This run uses the ASAP7 PDK with modified .lib files. The gates' delay, capacitance and power values were changed, so the results differ from those of the original ASAP7. The other PDK files (.lef, .gds, wire RC) are unchanged.

===== src/rtl/div_unit.sv =====
// div_unit: iterative restoring divider for DIV/DIVU/REM/REMU, one quotient bit per cycle.
// Build option DIV_FAST_SPECIAL_EN: divide-by-zero and signed overflow finish in a single cycle.
module div_unit #(
  parameter int DATA_WIDTH = 32
) (
  input  logic                  clk,
  input  logic                  rst,
  input  logic                  Start_i,
  input  logic [2:0]            Funct3_i,
  input  logic [DATA_WIDTH-1:0] SrcA_i,
  input  logic [DATA_WIDTH-1:0] SrcB_i,
  input  logic                  Flush_i,
  output logic                  Busy_o,
  output logic                  Done_o,
  output logic [DATA_WIDTH-1:0] Result_o
);

  localparam int CNT_W = (DATA_WIDTH > 1) ? $clog2(DATA_WIDTH) : 1;
  localparam logic [CNT_W-1:0] LAST_ITER = CNT_W'(DATA_WIDTH - 1);

  typedef enum logic [1:0] {IDLE, CALC, FIX, DONE} state_t;

  state_t                state_q, state_d;
  logic [CNT_W-1:0]      cnt_q;
  logic [DATA_WIDTH-1:0] quo_q;      // dividend magnitude shifts out, quotient bits shift in
  logic [DATA_WIDTH-1:0] rem_q;
  logic [DATA_WIDTH-1:0] dvs_q;
  logic [DATA_WIDTH-1:0] result_q;
  logic                  is_rem_q;
  logic                  neg_quo_q;
  logic                  neg_rem_q;
  logic                  div_zero_q;

  logic                  is_signed;
  logic                  a_neg;
  logic                  b_neg;
  logic [DATA_WIDTH-1:0] a_mag;
  logic [DATA_WIDTH-1:0] b_mag;
  logic                  div_zero;
  logic                  accept;
  logic [DATA_WIDTH:0]   trial;
  logic [DATA_WIDTH-1:0] quo_fix;
  logic [DATA_WIDTH-1:0] rem_fix;
  logic [DATA_WIDTH-1:0] fix_res;

  // NOTE: every always_comb output gets a default first so no path can leave it unassigned (no latches).
  always_comb begin
    is_signed = ~Funct3_i[0];
    a_neg     = is_signed & SrcA_i[DATA_WIDTH-1];
    b_neg     = is_signed & SrcB_i[DATA_WIDTH-1];
    a_mag     = a_neg ? -SrcA_i : SrcA_i;
    b_mag     = b_neg ? -SrcB_i : SrcB_i;
    div_zero  = (SrcB_i == '0);
    accept    = ((state_q == IDLE) || (state_q == DONE)) && Start_i && Funct3_i[2] && !Flush_i;
  end

`ifdef DIV_FAST_SPECIAL_EN
  localparam logic [DATA_WIDTH-1:0] MOST_NEG = DATA_WIDTH'(1) << (DATA_WIDTH - 1);

  logic                  overflow;
  logic                  special;
  logic [DATA_WIDTH-1:0] special_res;

  always_comb begin
    overflow    = is_signed && (SrcA_i == MOST_NEG) && (SrcB_i == '1);
    special     = div_zero | overflow;
    special_res = '0;
    if (div_zero) special_res = Funct3_i[1] ? SrcA_i : '1;
    else          special_res = Funct3_i[1] ? '0 : SrcA_i;
  end
`endif

  // Restoring step: shift the next dividend bit into the partial remainder, subtract if it fits.
  always_comb begin
    trial   = {rem_q, quo_q[DATA_WIDTH-1]} - {1'b0, dvs_q};
    quo_fix = div_zero_q ? '1 : (neg_quo_q ? -quo_q : quo_q);
    rem_fix = neg_rem_q ? -rem_q : rem_q;
    fix_res = is_rem_q ? rem_fix : quo_fix;
  end

  always_comb begin
    state_d = state_q;
    case (state_q)
      IDLE, DONE: begin
        if (accept) begin
`ifdef DIV_FAST_SPECIAL_EN
          state_d = special ? DONE : CALC;
`else
          state_d = CALC;
`endif
        end else if (state_q == DONE) begin
          state_d = IDLE;
        end
      end
      CALC:    if (cnt_q == LAST_ITER) state_d = FIX;
      FIX:     state_d = DONE;
      default: state_d = IDLE;
    endcase
    if (Flush_i) state_d = IDLE;
  end

  // NOTE: sequential state uses non-blocking assignments so all registers update from pre-edge values.
  // NOTE: the datapath registers are reset too, so an aborted op leaves no residue visible after reset.
  always_ff @(posedge clk or posedge rst) begin
    if (rst) begin
      state_q    <= IDLE;
      cnt_q      <= '0;
      quo_q      <= '0;
      rem_q      <= '0;
      dvs_q      <= '0;
      result_q   <= '0;
      is_rem_q   <= 1'b0;
      neg_quo_q  <= 1'b0;
      neg_rem_q  <= 1'b0;
      div_zero_q <= 1'b0;
    end else begin
      state_q <= state_d;
      if (accept) begin
        cnt_q      <= '0;
        quo_q      <= a_mag;
        rem_q      <= '0;
        dvs_q      <= b_mag;
        is_rem_q   <= Funct3_i[1];
        neg_quo_q  <= a_neg ^ b_neg;
        neg_rem_q  <= a_neg;
        div_zero_q <= div_zero;
`ifdef DIV_FAST_SPECIAL_EN
        if (special) result_q <= special_res;
`endif
      end else if (state_q == CALC) begin
        cnt_q <= cnt_q + 1'b1;
        if (!trial[DATA_WIDTH]) begin
          rem_q <= trial[DATA_WIDTH-1:0];
          quo_q <= {quo_q[DATA_WIDTH-2:0], 1'b1};
        end else begin
          rem_q <= {rem_q[DATA_WIDTH-2:0], quo_q[DATA_WIDTH-1]};
          quo_q <= {quo_q[DATA_WIDTH-2:0], 1'b0};
        end
      end else if ((state_q == FIX) && !Flush_i) begin
        result_q <= fix_res;
      end
    end
  end

  assign Busy_o   = (state_q == CALC) || (state_q == FIX);
  assign Done_o   = (state_q == DONE);
  assign Result_o = result_q;

endmodule


===== config.mk =====
export PLATFORM = asap7
export DESIGN_NAME = div_unit
export DESIGN_NICKNAME = d
export VERILOG_FILES = /design/src/rtl/div_unit.sv
export SDC_FILE = /design/constraint.sdc
export NUM_CORES = 1
export LEC_CHECK = 0
export BUFFER_PORTS_ARGS = -buffer_cell BUFx2_ASAP7_75t_R
export CORE_MARGIN = 1
export CORE_UTILIZATION = 56
export CORNER = TC
export CTS_CLUSTER_SIZE = 25
export DETAILED_ROUTE_END_ITERATION = 6
export PLACE_DENSITY = 0.8
export SYNTH_ARGS = -nofsm -noshare
export SYNTH_HDL_FRONTEND = slang
export SYNTH_SLANG_ARGS = --single-unit
export TC_NLDM_LIB_FILES = /design/modified/asap7sc7p5t_AO_RVT_TT_nldm_211120.lib /design/modified/asap7sc7p5t_INVBUF_RVT_TT_nldm_220122.lib /design/modified/asap7sc7p5t_OA_RVT_TT_nldm_211120.lib /design/modified/asap7sc7p5t_SIMPLE_RVT_TT_nldm_211120.lib /design/modified/asap7sc7p5t_SEQ_RVT_TT_nldm_220123.lib
export TNS_END_PERCENT = 30

===== constraint.sdc =====
# times in ps, capacitances in fF
create_clock -name clk -period 418 [get_ports clk]
set_input_delay 83.6 -clock clk [delete_from_list [all_inputs] [get_ports clk]]
set_output_delay 83.6 -clock clk [all_outputs]
set_load 5 [all_outputs]

===== asap7_excerpts/config.mk =====
# Excerpt of asap7/config.mk
# The design's config.mk overrides what is set with ?=.
export DONT_USE_CELLS          = *x1p*_ASAP7* *xp*_ASAP7*
export DONT_USE_CELLS          += SDF* ICG*
export PLACE_DENSITY ?= 0.60
export MIN_ROUTING_LAYER       ?= M2
export MIN_CLK_ROUTING_LAYER   ?= M4
export MAX_ROUTING_LAYER       ?= M7

===== asap7_excerpts/tech.lef =====
# Excerpt of asap7/lef/asap7_tech_1x_201209.lef
LAYER M2
  TYPE ROUTING ;
  DIRECTION HORIZONTAL ;
  WIDTH 0.018 ;
  PITCH 0.045 0.036 ;
END M2
LAYER M3
  TYPE ROUTING ;
  DIRECTION VERTICAL ;
  PITCH 0.036 ;
  WIDTH 0.018 ;
END M3
LAYER M4
  TYPE ROUTING ;
  DIRECTION HORIZONTAL ;
  PITCH 0.048 ;
  WIDTH 0.024 ;
END M4
LAYER M5
  TYPE ROUTING ;
  DIRECTION VERTICAL ;
  PITCH 0.048 ;
  WIDTH 0.024 ;
END M5
LAYER M6
  TYPE ROUTING ;
  DIRECTION HORIZONTAL ;
  PITCH 0.064 ;
  WIDTH 0.032 ;
END M6
LAYER M7
  TYPE ROUTING ;
  DIRECTION VERTICAL ;
  PITCH 0.064 ;
  WIDTH 0.032 ;
  TYPE ROUTING ;
  DIRECTION VERTICAL ;
END M7
# Excerpt of asap7/lef/asap7sc7p5t_28_R_1x_220121a.lef
SITE asap7sc7p5t
  CLASS CORE ;
  SIZE 0.054 BY 0.270 ;
END asap7sc7p5t

===== asap7_excerpts/setRC.tcl =====
# Excerpt of asap7/setRC.tcl
# kohm/um and fF/um, for estimates until the routed wires are extracted.
set_layer_rc -layer M2 -resistance 4.62311E-02 -capacitance 1.84542E-01
set_layer_rc -layer M3 -resistance 3.63251E-02 -capacitance 1.53955E-01
set_layer_rc -layer M4 -resistance 2.03083E-02 -capacitance 1.89434E-01
set_layer_rc -layer M5 -resistance 1.93005E-02 -capacitance 1.71593E-01
set_layer_rc -layer M6 -resistance 1.18619E-02 -capacitance 1.76146E-01
set_layer_rc -layer M7 -resistance 1.25311E-02 -capacitance 1.47030E-01
set_wire_rc -signal -resistance 3.23151E-02 -capacitance 1.73323E-01
set_wire_rc -clock -resistance 5.13971E-02 -capacitance 1.44549E-01

===== asap7_excerpts/modified/cells.lib =====
/* modified .lib: these are not the original PDK's values */
/* Excerpt of the modified library that the flow read. Cells: for some kinds of gate, the type with
   the most instances after synthesis of run 1. It also covers part of the worst setup path after
   layout of run 1. Delay tables are given for some arcs of that path, cut to the rows and columns
   near its slews and loads. Where several tables fit an arc's edges, the slowest sets its delay;
   tables that set no delay on this path are left out. The other tables are samples, cut to their
   first index points. All files have the units and conditions of the first. Other cells, attributes
   and tables are omitted. */
/* /design/modified/asap7sc7p5t_AO_RVT_TT_nldm_211120.lib (modified) */
library (asap7sc7p5t_AO_RVT_TT_nldm_211120) {
  delay_model : table_lookup;
  capacitive_load_unit (1,ff);
  leakage_power_unit : "1pW";
  time_unit : "1ps";
  voltage_unit : "1V";
  input_threshold_pct_fall : 50;
  input_threshold_pct_rise : 50;
  nom_voltage : 0.7;
  output_threshold_pct_fall : 50;
  output_threshold_pct_rise : 50;
  slew_lower_threshold_pct_fall : 10;
  slew_lower_threshold_pct_rise : 10;
  slew_upper_threshold_pct_fall : 90;
  slew_upper_threshold_pct_rise : 90;
  lu_table_template (delay_template_7x7_x1) {
    variable_1 : input_net_transition;
    variable_2 : total_output_net_capacitance;
  }
  power_lut_template (power_template_7x7_x1) {
    variable_1 : input_transition_time;
    variable_2 : total_output_net_capacitance;
  }
  cell (AO21x1_ASAP7_75t_R) {
    area : 0.08748;
    leakage_power () {
      value : 240.239;
    }
    pin (Y) {
      direction : output;
      function : "(A1 * A2) + (B)";
      max_capacitance : 46.08;
      internal_power () {
        related_pin : "B";
        when : "(!A1 * !A2)";
        rise_power (power_template_7x7_x1) {
          index_1 ("5, 10, 20");
          index_2 ("0.72, 1.44");
          values ( \
            "0.0909648, 0.0946134", \
            "0.0872208, 0.0906633", \
            "0.0835524, 0.0864537" \
          );
        }
      }
    }
    pin (A1) {
      direction : input;
      capacitance : 0.600507;
    }
    pin (A2) {
      direction : input;
      capacitance : 0.615622;
    }
    pin (B) {
      direction : input;
      capacitance : 0.616396;
    }
  }
  cell (AOI21x1_ASAP7_75t_R) {
    area : 0.11664;
    pin (Y) {
      direction : output;
      function : "(!A1 * !B) + (!A2 * !B)";
      max_capacitance : 23.04;
      timing () {
        related_pin : "A1";
        timing_sense : negative_unate;
        timing_type : combinational;
        cell_rise (delay_template_7x7_x1) {
          index_1 ("10, 20, 40");
          index_2 ("1.44, 2.88, 5.76");
          values ( \
            "13.2768, 18.7458, 29.452", \
            "15.6654, 21.1445, 31.9532", \
            "19.1869, 25.7127, 36.8196" \
          );
        }
      }
    }
    pin (A1) {
      direction : input;
      capacitance : 1.20152;
    }
    pin (A2) {
      direction : input;
      capacitance : 1.04035;
    }
    pin (B) {
      direction : input;
      capacitance : 1.22512;
    }
  }
}
/* /design/modified/asap7sc7p5t_INVBUF_RVT_TT_nldm_220122.lib (modified) */
library (asap7sc7p5t_INVBUF_RVT_TT_nldm_211120) {
  lu_table_template (delay_template_7x7_x1) {
    variable_1 : input_net_transition;
    variable_2 : total_output_net_capacitance;
  }
  cell (BUFx2_ASAP7_75t_R) {
    area : 0.0729;
    leakage_power () {
      value : 215.553;
    }
    pin (Y) {
      direction : output;
      function : "A";
      max_capacitance : 92.16;
    }
    pin (A) {
      direction : input;
      capacitance : 0.550307;
    }
  }
  cell (BUFx6f_ASAP7_75t_R) {
    area : 0.1458;
    pin (Y) {
      direction : output;
      function : "A";
      max_capacitance : 184.32;
      timing () {
        related_pin : "A";
        timing_sense : positive_unate;
        timing_type : combinational;
        cell_fall (delay_template_7x7_x1) {
          index_1 ("10, 20, 40");
          index_2 ("11.52, 23.04, 46.08");
          values ( \
            "14.4592, 18.5593, 26.3822", \
            "16.6205, 20.7108, 28.5223", \
            "20.4356, 24.5595, 32.3606" \
          );
        }
      }
    }
    pin (A) {
      direction : input;
      capacitance : 1.23896;
    }
  }
  cell (INVx1_ASAP7_75t_R) {
    area : 0.04374;
    leakage_power () {
      value : 116.13;
    }
    pin (Y) {
      direction : output;
      function : "!A";
      max_capacitance : 46.08;
      timing () {
        related_pin : "A";
        timing_sense : negative_unate;
        timing_type : combinational;
        cell_fall (delay_template_7x7_x1) {
          index_1 ("20, 40, 80");
          index_2 ("0.72, 1.44, 2.88, 5.76");
          values ( \
            "9.29761, 12.3044, 16.9296, 25.4812", \
            "12.2075, 16.3968, 22.6165, 32.2451", \
            "15.9689, 21.8205, 30.5409, 43.3711" \
          );
        }
      }
    }
    pin (A) {
      direction : input;
      capacitance : 0.787309;
    }
  }
}
/* /design/modified/asap7sc7p5t_OA_RVT_TT_nldm_211120.lib (modified) */
library (asap7sc7p5t_OA_RVT_TT_nldm_211120) {
  lu_table_template (delay_template_7x7_x1) {
    variable_1 : input_net_transition;
    variable_2 : total_output_net_capacitance;
  }
  cell (OA21x2_ASAP7_75t_R) {
    area : 0.10206;
    leakage_power () {
      value : 229.39;
    }
    pin (Y) {
      direction : output;
      function : "(A1 * B) + (A2 * B)";
      max_capacitance : 92.16;
    }
    pin (A1) {
      direction : input;
      capacitance : 0.682261;
    }
    pin (A2) {
      direction : input;
      capacitance : 0.719416;
    }
    pin (B) {
      direction : input;
      capacitance : 0.704364;
    }
  }
  cell (OAI21x1_ASAP7_75t_R) {
    area : 0.11664;
    pin (Y) {
      direction : output;
      function : "(!A1 * !A2) + (!B)";
      max_capacitance : 46.08;
      timing () {
        related_pin : "A1";
        timing_sense : negative_unate;
        timing_type : combinational;
        cell_rise (delay_template_7x7_x1) {
          index_1 ("20, 40, 80");
          index_2 ("0.72, 1.44");
          values ( \
            "14.3954, 17.3021", \
            "18.7134, 22.5499", \
            "24.6157, 29.6599" \
          );
        }
      }
    }
    pin (A1) {
      direction : input;
      capacitance : 1.36825;
    }
    pin (A2) {
      direction : input;
      capacitance : 1.17157;
    }
    pin (B) {
      direction : input;
      capacitance : 1.53835;
    }
  }
}
/* /design/modified/asap7sc7p5t_SIMPLE_RVT_TT_nldm_211120.lib (modified) */
library (asap7sc7p5t_SIMPLE_RVT_TT_nldm_211120) {
  lu_table_template (delay_template_7x7_x1) {
    variable_1 : input_net_transition;
    variable_2 : total_output_net_capacitance;
  }
  power_lut_template (power_template_7x7_x1) {
    variable_1 : input_transition_time;
    variable_2 : total_output_net_capacitance;
  }
  cell (AND2x2_ASAP7_75t_R) {
    area : 0.08748;
    leakage_power () {
      value : 244.151;
    }
    pin (Y) {
      direction : output;
      function : "(A * B)";
      max_capacitance : 92.16;
      timing () {
        related_pin : "A";
        timing_sense : positive_unate;
        timing_type : combinational;
        cell_rise (delay_template_7x7_x1) {
          index_1 ("5, 10");
          index_2 ("1.44, 2.88, 5.76");
          values ( \
            "11.9692, 14.1763, 18.0109", \
            "12.7153, 14.9157, 18.7651" \
          );
        }
      }
    }
    pin (A) {
      direction : input;
      capacitance : 0.473659;
    }
    pin (B) {
      direction : input;
      capacitance : 0.515796;
    }
  }
  cell (FAx1_ASAP7_75t_R) {
    area : 0.20412;
    pin (CON) {
      direction : output;
      function : "(!A * !B) + (!A * !CI) + (!B * !CI)";
      max_capacitance : 46.08;
      timing () {
        related_pin : "B";
        timing_sense : negative_unate;
        timing_type : combinational;
        when : "(!A * CI)";
        cell_rise (delay_template_7x7_x1) {
          index_1 ("20, 40, 80");
          index_2 ("0.72, 1.44, 2.88");
          values ( \
            "14.3476, 17.7032, 24.2168", \
            "17.8962, 21.3117, 27.8262", \
            "23.2944, 27.808, 35.4367" \
          );
        }
      }
    }
    pin (SN) {
      direction : output;
      function : "(A * B * !CI) + (A * !B * CI) + (!A * B * CI) + (!A * !B * !CI)";
      max_capacitance : 46.08;
    }
    pin (A) {
      direction : input;
      capacitance : 2.44813;
    }
    pin (B) {
      direction : input;
      capacitance : 2.67559;
    }
    pin (CI) {
      direction : input;
      capacitance : 2.00258;
    }
  }
  cell (MAJx2_ASAP7_75t_R) {
    area : 0.13122;
    leakage_power () {
      value : 220.238;
    }
    pin (Y) {
      direction : output;
      function : "(A * B) + (A * C) + (B * C)";
      max_capacitance : 92.16;
    }
    pin (A) {
      direction : input;
      capacitance : 0.800808;
    }
    pin (B) {
      direction : input;
      capacitance : 1.51113;
    }
    pin (C) {
      direction : input;
      capacitance : 1.28507;
    }
  }
  cell (NAND2x1_ASAP7_75t_R) {
    area : 0.08748;
    leakage_power () {
      value : 202.543;
    }
    pin (Y) {
      direction : output;
      function : "(!A) + (!B)";
      max_capacitance : 46.08;
      timing () {
        related_pin : "A";
        timing_sense : negative_unate;
        timing_type : combinational;
        cell_rise (delay_template_7x7_x1) {
          index_1 ("5, 10, 20");
          index_2 ("0.72, 1.44");
          values ( \
            "6.12249, 7.87137", \
            "7.13457, 8.94086", \
            "9.29291, 11.0652" \
          );
        }
      }
    }
    pin (A) {
      direction : input;
      capacitance : 1.30704;
    }
    pin (B) {
      direction : input;
      capacitance : 1.30724;
    }
  }
  cell (NOR2x1_ASAP7_75t_R) {
    area : 0.08748;
    leakage_power () {
      value : 147.713;
    }
    pin (Y) {
      direction : output;
      function : "(!A * !B)";
      max_capacitance : 46.08;
      timing () {
        related_pin : "A";
        timing_sense : negative_unate;
        timing_type : combinational;
        cell_rise (delay_template_7x7_x1) {
          index_1 ("5, 10");
          index_2 ("0.72, 1.44, 2.88");
          values ( \
            "7.21701, 9.39869, 13.6966", \
            "8.38622, 10.5851, 14.9054" \
          );
        }
      }
    }
    pin (A) {
      direction : input;
      capacitance : 1.17159;
    }
    pin (B) {
      direction : input;
      capacitance : 1.1901;
    }
  }
  cell (OR3x1_ASAP7_75t_R) {
    area : 0.08748;
    leakage_power () {
      value : 117.556;
    }
    pin (Y) {
      direction : output;
      function : "(A) + (B) + (C)";
      max_capacitance : 46.08;
      timing () {
        related_pin : "A";
        timing_sense : positive_unate;
        timing_type : combinational;
        cell_rise (delay_template_7x7_x1) {
          index_1 ("5, 10");
          index_2 ("0.72, 1.44");
          values ( \
            "6.65235, 8.1825", \
            "7.4902, 9.01745" \
          );
        }
      }
    }
    pin (A) {
      direction : input;
      capacitance : 0.751216;
    }
    pin (B) {
      direction : input;
      capacitance : 0.702389;
    }
    pin (C) {
      direction : input;
      capacitance : 0.702752;
    }
  }
  cell (TIEHIx1_ASAP7_75t_R) {
    area : 0.04374;
    leakage_power () {
      value : 1.50815;
    }
    pin (H) {
      direction : output;
      function : "1";
    }
  }
  cell (XNOR2x2_ASAP7_75t_R) {
    area : 0.16038;
    leakage_power () {
      value : 307.498;
    }
    pin (Y) {
      direction : output;
      function : "(A * B) + (!A * !B)";
      max_capacitance : 92.16;
      timing () {
        related_pin : "B";
        timing_sense : negative_unate;
        timing_type : combinational;
        when : "!A";
        cell_fall (delay_template_7x7_x1) {
          index_1 ("10, 20, 40");
          index_2 ("1.44, 2.88, 5.76");
          values ( \
            "29.915, 32.9562, 37.9514", \
            "32.1201, 35.1817, 40.1702", \
            "35.4159, 38.4735, 43.458" \
          );
        }
      }
      internal_power () {
        related_pin : "B";
        when : "!A";
        rise_power (power_template_7x7_x1) {
          index_1 ("5, 10");
          index_2 ("1.44, 2.88, 5.76");
          values ( \
            "0.68067, 0.691565, 0.702271", \
            "0.675167, 0.685611, 0.695924" \
          );
        }
      }
    }
    pin (A) {
      direction : input;
      capacitance : 1.02129;
    }
    pin (B) {
      direction : input;
      capacitance : 0.987365;
    }
  }
}
/* /design/modified/asap7sc7p5t_SEQ_RVT_TT_nldm_220123.lib (modified) */
library (asap7sc7p5t_SEQ_RVT_TT_nldm_220123) {
  lu_table_template (delay_template_7x7) {
    variable_1 : input_net_transition;
    variable_2 : total_output_net_capacitance;
  }
  power_lut_template (passive_power_template_7x1) {
    variable_1 : input_transition_time;
  }
  cell (DFFASRHQNx1_ASAP7_75t_R) {
    area : 0.37908;
    leakage_power () {
      value : 473.23;
    }
    pin (QN) {
      direction : output;
      function : "IQN";
      max_capacitance : 46.08;
      timing () {
        related_pin : "CLK";
        timing_sense : non_unate;
        timing_type : rising_edge;
        cell_rise (delay_template_7x7) {
          index_1 ("10, 20");
          index_2 ("5.76, 11.52");
          values ( \
            "42.036, 54.6608", \
            "43.7824, 56.4179" \
          );
        }
      }
    }
    pin (CLK) {
      direction : input;
      capacitance : 0.45827;
      internal_power () {
        when : "(!D * !RESETN * !SETN * !QN)";
        rise_power (passive_power_template_7x1) {
          index_1 ("5, 10, 20");
          values ( \
            "0.229632, 0.227133, 0.222936" \
          );
        }
      }
    }
    pin (D) {
      direction : input;
      capacitance : 0.556062;
    }
    pin (RESETN) {
      direction : input;
      capacitance : 0.732392;
    }
    pin (SETN) {
      direction : input;
      capacitance : 1.06866;
    }
    ff (IQN,IQNN) {
      clear : "!SETN";
      clocked_on : "CLK";
      next_state : "!D";
      preset : "!RESETN";
    }
  }
}

# results with the modified .lib
# ---- Use of the excerpt's cells after synthesis of run 1
# cell n area_um2
set synth_cells_by_type {}
lappend synth_cells_by_type {AO21x1 155 13.559}
lappend synth_cells_by_type {DFFASRHQNx1 139 52.692}
lappend synth_cells_by_type {XNOR2x2 127 20.368}
lappend synth_cells_by_type {INVx1 123 5.380}
lappend synth_cells_by_type {BUFx2 87 6.342}
lappend synth_cells_by_type {AND2x2 76 6.648}
lappend synth_cells_by_type {OA21x2 67 6.838}
lappend synth_cells_by_type {OR3x1 63 5.511}
lappend synth_cells_by_type {NAND2x1 60 5.249}
lappend synth_cells_by_type {OAI21x1 48 5.599}
lappend synth_cells_by_type {AOI21x1 24 2.799}
lappend synth_cells_by_type {NOR2x1 20 1.750}
lappend synth_cells_by_type {MAJx2 14 1.837}
lappend synth_cells_by_type {BUFx6f 3 0.437}
lappend synth_cells_by_type {FAx1 1 0.204}
lappend synth_cells_by_type {TIEHIx1 1 0.044}
lappend synth_cells_by_type {{other types (28)} 371 44.207}
lappend synth_cells_by_type {total 1379 179.465}

# ---- Worst setup path after layout of run 1, arc by arc
# Loads are pin plus wire capacitance. Wire resistance can move a delay away from a plain table lookup.
dict set report layout_launch {
  path_type {reg2reg}
  launch_clock_arrival_ps 51.2
}
# cell pins edges wire_delay_in_ps input_slew_ps fanout load_cap_fF cell_delay_ps
set layout_arcs {}
lappend layout_arcs {DFFASRHQNx1 {CLK -> QN} {rise -> rise} 0.0 11.7 9 8.68 48.5}
lappend layout_arcs {INVx1 {A -> Y} {rise -> fall} 0.6 47.5 3 3.83 27.4}
lappend layout_arcs {FAx1 {B -> CON} {fall -> rise} 0.2 33.8 2 1.88 22.2}
lappend layout_arcs {INVx1 {A -> Y} {rise -> fall} 0.1 30.5 1 1.39 14.1}
lappend layout_arcs {MAJx2 {C -> Y} {fall -> fall} 0.1 15.5 2 2.02 18.0}
lappend layout_arcs {MAJx2 {C -> Y} {fall -> fall} 0.2 8.5 3 3.15 18.3}
lappend layout_arcs {AOI21x1 {A1 -> Y} {fall -> rise} 0.2 10.6 2 2.24 16.4}
lappend layout_arcs {OA211x2 {A1 -> Y} {rise -> rise} 0.3 26.7 4 4.70 38.9}
lappend layout_arcs {OA221x2 {B2 -> Y} {rise -> rise} 0.9 28.6 2 2.13 27.0}
lappend layout_arcs {XNOR2x2 {B -> Y} {rise -> fall} 0.2 14.7 3 2.79 33.7}
lappend layout_arcs {BUFx6f {A -> Y} {fall -> fall} 0.3 14.2 26 32.13 14.1}
lappend layout_arcs {OAI21x1 {A1 -> Y} {fall -> rise} 17.8 59.6 1 0.64 21.1}
lappend layout_arcs {AO32x1 {A3 -> Y} {rise -> rise} 0.1 23.5 1 0.67 24.7}
dict set report layout_capture {
  t_arrival_ps 396.6
  t_required_ps 456.7
  slack_ps 60.1
}

# results with the modified .lib
==> summary.md, run 1 <==
| Metric | Value |
|---|---|
| Total track usage | 11.6% |
| ANT cells | 0 |
| Nature of the critical path endpoint | flop |
| Antenna-violating nets left | 0 |
| Final nets | 1,627 |
| Worst EP arrival | 397 ps |
| Hold Crit Start | Result_o[26] |
| Post-CTS Hold Buffers | 0 |
| TNS Setup | 0 ps |
| Setup violations, final | 0 |
| DRC viols | 0 |
| Count of cell types in the netlist | 44 |
| Max_cap viols | 0 |
| H-tree depth | 4 |
| FMAX | 2790 MHz |
| Clk slew on worst S/H paths | 12 ps |
| Post-Syn Area | 179 um2 |
| Synth top cells by count | AO21x1, DFFASRHQNx1, XNOR2x2 |
| Setup bufs post-CTS | 0 |
| Final count of hold timing violations | 0 |
| Crit path launch | rem_q[0] |
| FILL cells | ~1,700 |
| Clock Latency Late Sink | 51 ps |
| Multi-input gate area | between 100 and 150 um2 |
| Std-Cell Core Area | around 320 um2 |
| Seq cells post-synth | 139 |
| # port buffers | about 100 |
| Fraction of registers with async set/reset | 100% |
| Most common cell in the netlist | AO21x1 |
| Min Clock Period, post-route | 358 ps |
| Critical Path Source Type | flop |
| Skew final | ~4.6 ps |
| Power per Cell Area | between 10,000 and 15,000 mW/mm2 |
| Drt wl/cell | 2.22 um |
| Worst vdd ir | 6.10 mV |
| DR vias/cell | 8.02 |
| Sequential cell area | 52.7 um2 |
| Detail Placement HPWL | ~2900 um |
| Die Wd | 19.9 um |
| Syn-to-layout area delta | 9.16% |
| Cell Area, Placed | approximately 190 um2 |
| Worst reg2reg path startpoint | rem_q[0] |
| Worst Path Max Fanout | 26 |
| Num CTS Buffers | 17 |
| Worst-case clock buffer depth | 2 |
| Die Span Y | 19.9 um |
| TritonRoute pass-1 iters | 4 |
| Largest net degree at the start of global routing | 68 |
| Final GP Congestion | 0.618 |
| Post-CTS sizing | 0 |
| Slew at the pin closest to its max-slew limit | 171 ps |
| Pwr Total | 2550 uW |
| Sequential fraction of the synthesis area | 29.4% |
| Initial core utilization | a little under three fifths |
| Status | finished, final reports clean |
| Final Max Slew Viols | 0 |
| Synth area leader | DFFASRHQNx1 |
| Fin util | approximately three fifths |
| Yosys top cell area share | 29.4% |
| Synth warn | 1 |
| Avg Inst Size Synth | 0.130 um2 |
| Detailed Route Iter0 Violations | between 300 and 400 |
| Share of cells above drive strength 1 | 37.1% |
| Root Driver | BUFx4 |
| Lkg Pwr | 0.232 uW |
| Kind of critical path | flop to flop |
| Post-Synthesis Cells | between 1,000 and 1,500 |
| Slew headroom | between 40% and 50% |
| Row count | 66 |
| Final Cell Area | 196 um2 |
| Final period util | a little under nine tenths |
| RSZ-0062 raised after global routing | false |
| First-pass GRT wire length | 5960 um |
| Io pins | 105 |
| Clock sink total | roughly 140 |
| Total number of vias | 13,600 |
| Top_reg_cell synth | DFFASRHQNx1 |
| Total grt overflow | 0 |
| WP data required | 457 ps |
| Hold Crit Class | flop to flop |
| CTS tree | built |
| Synth area leaders | DFFASRHQNx1, XNOR2x2, AO21x1, OA21x2, AND2x2 |
| Die area | 396 um2 |
| Routed Wire Length | between 3000 and 4000 um |
| Vias in the first global route | 12,200 |
metal layers:
metal	GRT usage, %	wire length [um]	vias to the layer above
M7	0	0	-
M6	0	0	0
M5	2.33	76	2
M4	2.21	381	96
M3	25.5	2020	888
M2	25.9	1290	7574
M1	-	-	5074
kinds of logic after synthesis:
| logic type | after synthesis | share of synthesized area (%) |
|---|---|---|
| adders and majority gates | 15 | 1.14 |
| AOI/OAI and AO/OA | 455 | 28.1 |
| xor gates and xnor gates | 165 | 14.8 |
| DFF | 139 | 29.4 |
| and+or+nand+nor | 375 | 19.1 |
| buffers and inverters | 229 | 7.50 |
| other | 1 | 0.0244 |
sequential cells by signal, summed over array words and instances (netlist names):
signal	flops
Result_o	32
cnt_q	5
div_zero_q	1
dvs_q	32
is_rem_q	1
neg_quo_q	1
neg_rem_q	1
quo_q	32
rem_q	32
state_q	2
worst paths after layout:
path                                 to  slack [ps]  cells past startpoint
max reg2reg                    rem_q[3]          60                     12
min                        Result_o[26]          34                      1
min in group asynchronous  Result_o[28]          67                      2
max                            rem_q[3]          60                     12
min reg2reg                Result_o[26]          34                      1
max in group asynchronous   Result_o[5]         260                      3
stage by stage:
stage	worst slack (ps)	instances	hold WS (ps)
2_1_floorplan	86.7	1517	32.7
3_3_place_gp	63.7	1668	33.9
3_5_place_dp	61.8	1668	34.2
4_1_cts	65.8	1700	34.1
5_1_grt	51.5	1700	35.5
6_report	60.1	1700	33.6
layout by cell type, fill, tap and decap left out, drive strengths merged, types with 24 or more instances in the layout:
cell type	Yosys	layout
AO21	155	155
INV	129	140
DFFASRHQN	139	139
TIEHI	1	139
BUF	100	139
XNOR2	130	130
AND2	76	76
OA21	67	67
OR3	63	63
NAND2	60	60
AND3	60	60
OA211	56	56
OAI21	48	48
OR2	38	38
XOR2	35	35
AO32	35	35
AO221	25	25
AOI21	24	24
report_power, final:
group / total [uW] / internal (uW) / leakage [uW] / switching, uW
Sequential: 643 / 416 / 0.0406 / 227
Clock: 385 / 204 / 0.0116 / 181
Combinational: 1520 / 847 / 0.179 / 676
final cells by class:
cell class                 instances  share of cell area [%]
multi-input combinational       1010                    57.8
tap                              132                    1.96
tie                              139                    3.10
clock buffer                      20                    1.95
inverter                         129                    2.95
timing repair buffer             119                    4.69
clock inverter                    12                   0.633
sequential                       139                    26.9
critical path: stages, from the launching register on:
cell and delay (ps):
DFFASRHQNx1 48, INVx1 27, FAx1 22, INVx1 14, MAJx2 18, MAJx2 18
AOI21x1 16, OA211x2 39, OA221x2 27, XNOR2x2 34, BUFx6f 14, OAI21x1 21
AO32x1 25
No activity file was read; power rests on OpenSTA's default activity.
==> inputs of run 2 (changes only) <==
--- a/config.mk
+++ b/config.mk
@@ -7,11 +7,11 @@
 export LEC_CHECK = 0
 export BUFFER_PORTS_ARGS = -buffer_cell BUFx2_ASAP7_75t_R
 export CORE_MARGIN = 1
-export CORE_UTILIZATION = 56
+export CORE_UTILIZATION = 65
 export CORNER = TC
 export CTS_CLUSTER_SIZE = 25
 export DETAILED_ROUTE_END_ITERATION = 6
-export PLACE_DENSITY = 0.8
+export PLACE_DENSITY = 0.87
 export SYNTH_ARGS = -nofsm -noshare
 export SYNTH_HDL_FRONTEND = slang
 export SYNTH_SLANG_ARGS = --single-unit
==> constraint.sdc (replaced) <==
# times in ps, capacitances in fF
create_clock -name clk -period 430 [get_ports clk]
set_input_delay 86 -clock clk [delete_from_list [all_inputs] [get_ports clk]]
set_output_delay 86 -clock clk [all_outputs]
set_load 5 [all_outputs]
# results with the modified .lib
==> run 2 against run 1 <==
  * Critical path depth did not move
  * Combinational power down 3%
  * Core utilization is 10 points higher
  * Total power fell by 2.3%
  * Critical path type unchanged
==> summary.md, run 2 (synthesis results as in run 1) <==
| Metric | Value |
|---|---|
| Lkg Pwr | 0.231 uW (-0.11%) |
| Syn-to-layout area delta | 8.87% |
| Routed Wire Length | 3800 um (+0.77%) |
| Worst-case clock buffer depth | 2 (unchanged) |
| Max_cap viols | 0 (unchanged) |
| Total track usage | 13.2% (+1.6 points) |
| Pwr Total | 2490 uW (-2.3%) |
| Skew final | 5.09 ps (+0.524 ps) |
| Final period util | 90.3% (+4.7 points) |
| Kind of critical path | flop to flop |
| Detail Placement HPWL | 2860 um (-0.50%) |
| Largest net degree at the start of global routing | 88 (+29%) |
| Clock sink total | 139 (unchanged) |
| Cell Area, Placed | 190 um2 (-0.35%) |
| Most frequent cells in the layout | AO21x1, DFFASRHQNx1, TIEHIx1, XNOR2x2, INVx1 |
| Final count of hold timing violations | 0 (unchanged) |
| Clock Latency Late Sink | 52 ps (about the same) |
| Initial core utilization | 65.7% (+9.4 points) |
| Most common library cell in the layout ignoring fill and taps | AO21x1 |
| H-tree depth | 4 (unchanged) |
| TNS Setup | 0 ps (unchanged) |
| Post-CTS sizing | 0 (unchanged) |
| Slew headroom | 21.3% (-25 points) |
| DR vias/cell | 8.10 (+1.0%) |
| FILL cells | 1,411 (-17%) |
| Final nets | 1,624 (-0.18%) |
| Crit path launch | rem_q[0] |
| Clk slew on worst S/H paths | 12 ps (about the same) |
| WP data required | 469 ps (+12 ps) |
| Die Span Y | 18.6 um (-6.5%) |
| CTS tree | built |
| Antenna-violating nets left | 0 (unchanged) |
| Std-Cell Core Area | 273 um2 (-14%) |
| Detailed Route Iter0 Violations | 384 (-1.8%) |
| First-pass GRT wire length | 6040 um (+1.3%) |
| Final GP Congestion | 0.603 (-2.4%) |
| Cell Chain, Critical Path | INVx1, FAx1, INVx1, MAJx2, MAJx2, AOI21x1, OA211x2, OA221x2, XNOR2x2, BUFx3, OAI21x1, AO32x1 |
| ANT cells | 0 (unchanged) |
| RSZ-0062 raised after global routing | false |
| Crit-path slowest cell | DFFASRHQNx1 |
| Worst Path Buf+Inv | 3 (unchanged) |
| CP delay by family, top | compound AO/OA/AOI/OAI gates |
| Worst hold slack | 33.7 ps (+0.0478 ps) |
| TritonRoute pass-1 iters | 4 (unchanged) |
| FMAX | 2580 MHz (-7.8%) |
| Share of cells above drive strength 1 | 37.0% (-0.12 points) |
| Worst vdd ir | 7.58 mV (+24%) |
| Post-CTS Hold Buffers | 0 (unchanged) |
| Setup bufs post-CTS | 0 (unchanged) |
| Num CTS Buffers | 17 (unchanged) |
| Slew at the pin closest to its max-slew limit | 252 ps (+80.5 ps) |
| Hold Crit Start | Result_o[26] |
| Total grt overflow | 0 (unchanged) |
| CP peak stage delay | 48 ps (about the same) |
| Vias in the first global route | 12,500 (+2.3%) |
| Fin util | 71.6% (+10 points) |
| DRC viols | 0 (unchanged) |
| # port buffers | 104 (unchanged) |
| Drt wl/cell | 2.25 um (+1.5%) |
| Critical Path Source Type | flop |
| Worst EP arrival | 427 ps (+31 ps) |
| Status | finished, final reports clean |
| Nature of the critical path endpoint | flop |
| Min Clock Period, post-route | 388 ps (+30.3 ps) |
| Total number of vias | 13,700 (+0.24%) |
| Power per Cell Area | 12,800 mW/mm2 (-2.0%) |
| Die Wd | 18.6 um (-6.5%) |
| Final Cell Area | 195 um2 (-0.27%) |
| Die area | 347 um2 (-12%) |
| Setup violations, final | 0 (unchanged) |
| Root Driver | BUFx4 |
| Hold Crit Class | flop to flop |
| Io pins | 105 (unchanged) |
| R2r setup slk | 42 ps (-18 ps) |
| Worst reg2reg path startpoint | rem_q[0] |
| Final Max Slew Viols | 0 (unchanged) |
| Row count | 61 (-7.6%) |
| Worst Path Max Fanout | 35 (+35%) |
[run 2: layout make-up]
cell class,instances,area (um2),share of cell area (%)
multi-input combinational,1010,113,58.0
sequential,139,52.7,27.0
timing repair buffer,116,8.81,4.51
tie,139,6.08,3.11
inverter,129,5.77,2.95
clock buffer,19,3.78,1.93
tap,122,3.56,1.82
clock inverter,13,1.43,0.731
[run 2: through the flow]
stage | std cells | setup WS [ps]
2_1_floorplan | 1517 | 96.3
3_3_place_gp | 1655 | 63.6
3_5_place_dp | 1655 | 59.3
4_1_cts | 1687 | 57.8
5_1_grt | 1687 | 37.8
6_report | 1687 | 41.8
[run 2: where the power goes]
| part | internal (uW) | switching (uW) |
|---|---|---|
| combinational | 817 | 665 |
| clock | 202 | 187 |
| sequential | 405 | 218 |
[run 2: final timing paths]
path	cells past startpoint	endpoint
max in group asynchronous	3	rem_q[16]
hold / removal	1	Result_o[26]
setup / recovery	12	rem_q[6]
setup reg to reg	12	rem_q[6]
hold reg to reg	1	Result_o[26]
min in group asynchronous	3	dvs_q[29]
[run 2: routing by layer]
metal  routed length (um)  part of all wire, %  vias to the layer above  GRT usage (%)
M1                      -                    -                     5068              -
M2                   1190                   31                     7461           29.2
M3                   2060                   54                     1013           29.5
M4                    440                   12                      123           2.49
M5                    105                  2.8                        2           2.93
M6                      0                    0                        0              0
M7                      0                    0                        -              0
==> inputs of run 3 (changes only) <==
--- a/config.mk
+++ b/config.mk
@@ -7,11 +7,10 @@
 export LEC_CHECK = 0
 export BUFFER_PORTS_ARGS = -buffer_cell BUFx2_ASAP7_75t_R
 export CORE_MARGIN = 1
-export CORE_UTILIZATION = 65
+export CORE_UTILIZATION = 45
 export CORNER = TC
 export CTS_CLUSTER_SIZE = 25
 export DETAILED_ROUTE_END_ITERATION = 6
-export PLACE_DENSITY = 0.87
 export SYNTH_ARGS = -nofsm -noshare
 export SYNTH_HDL_FRONTEND = slang
 export SYNTH_SLANG_ARGS = --single-unit
# results with the modified .lib
==> run 3 against run 2 <==
  * First-iteration DRC count decreased by 14%
  * Count of clock-buffer cells in the layout is 4 higher
  * Clock skew decreased by 0.23 ps
  * Via count down 0.99%
  * Hold slack worse by 0.054 ps
  * Sequential share of layout area fell by 0.14 points
  * Flip-flop and latch count stayed put
  * Largest power group unchanged
==> summary.md, run 3 (synthesis results as in run 1) <==
| Metric | Value |
|---|---|
| Final count of hold timing violations | 0 (unchanged) |
| Clk slew on worst S/H paths | 11 ps (about the same) |
| Final Cell Area | 196 um2 (+0.51%) |
| FMAX | 2520 MHz (-2.2%) |
| Critical Path Source Type | flop |
| Initial core utilization | 45.7% (-20 points) |
| Worst-case clock buffer depth | 2 (unchanged) |
| Root Driver | BUFx4 |
| Worst vdd ir | 4.67 mV (-38%) |
| Most frequent cells in the layout | AO21x1, DFFASRHQNx1, TIEHIx1, XNOR2x2, INVx1 |
| First-pass GRT wire length | 6320 um (+4.8%) |
| Pwr Total | 2490 uW (-0.16%) |
| Vias in the first global route | 12,200 (-2.9%) |
| Worst Path Buf+Inv | 3 (unchanged) |
| Status | finished, final reports clean |
| Worst hold slack | 33.6 ps (-0.0539 ps) |
| Setup bufs post-CTS | 0 (unchanged) |
| Num CTS Buffers | 17 (unchanged) |
| DRC viols | 0 (unchanged) |
| Slew at the pin closest to its max-slew limit | 181 ps (-71.2 ps) |
| Io pins | 105 (unchanged) |
| Drt wl/cell | 2.38 um (+5.8%) |
| # port buffers | 104 (unchanged) |
| Power per Cell Area | 12,700 mW/mm2 (-0.68%) |
| CTS tree | built |
| Kind of critical path | flop to flop |
| WP data required | 470 ps (about the same) |
| Setup violations, final | 0 (unchanged) |
| Cell Chain, Critical Path | INVx1, FAx1, INVx1, MAJx2, MAJx2, AOI21x1, OA211x2, OA221x2, XNOR2x2, BUFx10, OAI21x1, AO32x1 |
| Detailed Route Iter0 Violations | 330 (-14%) |
| WHS Path Cells | 1 (unchanged) |
| Final nets | 1,628 (+0.25%) |
| M4 routed WL | 316 um (-28%) |
| Post-CTS Hold Buffers | 0 (unchanged) |
| Detail Placement HPWL | 3130 um (+9.5%) |
| Std-Cell Core Area | 393 um2 (+44%) |
| Post-CTS sizing | 0 (unchanged) |
| Min Clock Period, post-route | 397 ps (+8.86 ps) |
| TritonRoute pass-1 iters | 4 (unchanged) |
| DRT M2 WL | 1590 um (+34%) |
| H-tree depth | 4 (unchanged) |
| Final period util | 92.3% (+2.1 points) |
| Row count | 73 (+20%) |
| Skew final | 4.86 ps (-0.230 ps) |
| Total number of vias | 13,500 (-0.99%) |
| Fin util | 50.0% (-22 points) |
| Antenna-violating nets left | 0 (unchanged) |
| RSZ-0062 raised after global routing | false |
| Lkg Pwr | 0.232 uW (+0.36%) |
| Total track usage | 10.2% (-3.0 points) |
| Largest net degree at the start of global routing | 68 (-23%) |
| Clock Latency Late Sink | 53 ps (about the same) |
| Die Wd | 22.0 um (+18%) |
| Routed Wire Length | 4090 um (+7.5%) |
| Slew headroom | 43.5% (+22 points) |
| Max_cap viols | 0 (unchanged) |
| Path depth of the worst reg2reg path | 12 (unchanged) |
| Cell Area, Placed | 191 um2 (+0.61%) |
| Total grt overflow | 0 (unchanged) |
| TNS Setup | 0 ps (unchanged) |
| Most common library cell in the layout ignoring fill and taps | AO21x1 |
| Share of cells above drive strength 1 | 37.1% (+0.12 points) |
| Die Span Y | 22.0 um (+18%) |
| Final GP Congestion | 0.573 (-5.1%) |
| Die area | 483 um2 (+39%) |
| Syn-to-layout area delta | 9.43% |
| CP delay by family, top | compound AO/OA/AOI/OAI gates |
| Nature of the critical path endpoint | flop |
| M3 WL post-DR | 2080 um (+0.82%) |
| Worst Path Max Fanout | 38 (+8.6%) |
| Worst EP arrival | 437 ps (+9 ps) |
| Final Max Slew Viols | 0 (unchanged) |
| CP peak stage delay | 52 ps (+4 ps) |
| Levels on crit path | 12 (unchanged) |
| DR vias/cell | 7.89 (-2.5%) |
| Crit-path slowest cell | XNOR2x2 |
| Clock sink total | 139 (unchanged) |
| Hold Crit Class | flop to flop |
| ANT cells | 0 (unchanged) |
run 3: cell type report:
class / instances / area (um2)
clock buffers: 23 / 4.48
clock inverters: 8 / 0.569
fillers: 2219 / 196
inverters: 129 / 5.77
multi-input cells: 1010 / 113
flip-flops and latches: 139 / 52.7
well taps: 146 / 4.26
tie cells: 139 / 6.08
repair buffers: 120 / 9.27
run 3: path summary, 6_finish.rpt:
| check | from | end | slack, ps |
|---|---|---|---|
| worst max-delay path | rem_q[0] | rem_q[4] | 33 |
| worst min-delay path | Result_o[23] | Result_o[23] | 34 |
| worst max register to register | rem_q[0] | rem_q[4] | 33 |
| worst min register to register | Result_o[23] | Result_o[23] | 34 |
| max in group asynchronous | rst | dvs_q[6] | 280 |
| min in group asynchronous | rst | Result_o[28] | 70 |
run 3: per-layer routing:
layer	vias up	GRT usage (%)	share of wire, %
M5	0	2.12	2.4
M4	92	2.14	7.7
M2	7669	23.8	39
M3	698	21.4	51
M6	0	0	0
M7	-	0	0
M1	5073	-	-
run 3: metrics by stage:
step,setup slack (ps),instances
6_report,33.0,1714
5_1_grt,20.8,1714
4_1_cts,47.8,1714
3_5_place_dp,49.9,1683
3_3_place_gp,53.7,1683
2_1_floorplan,96.3,1517
run 3: power breakdown:
part / leakage [uW] / switching, uW / internal [uW]
clock: 0.0118 / 163 / 223
combinational: 0.180 / 662 / 820
sequential: 0.0406 / 217 / 405
total: 0.232 / 1040 / 1450
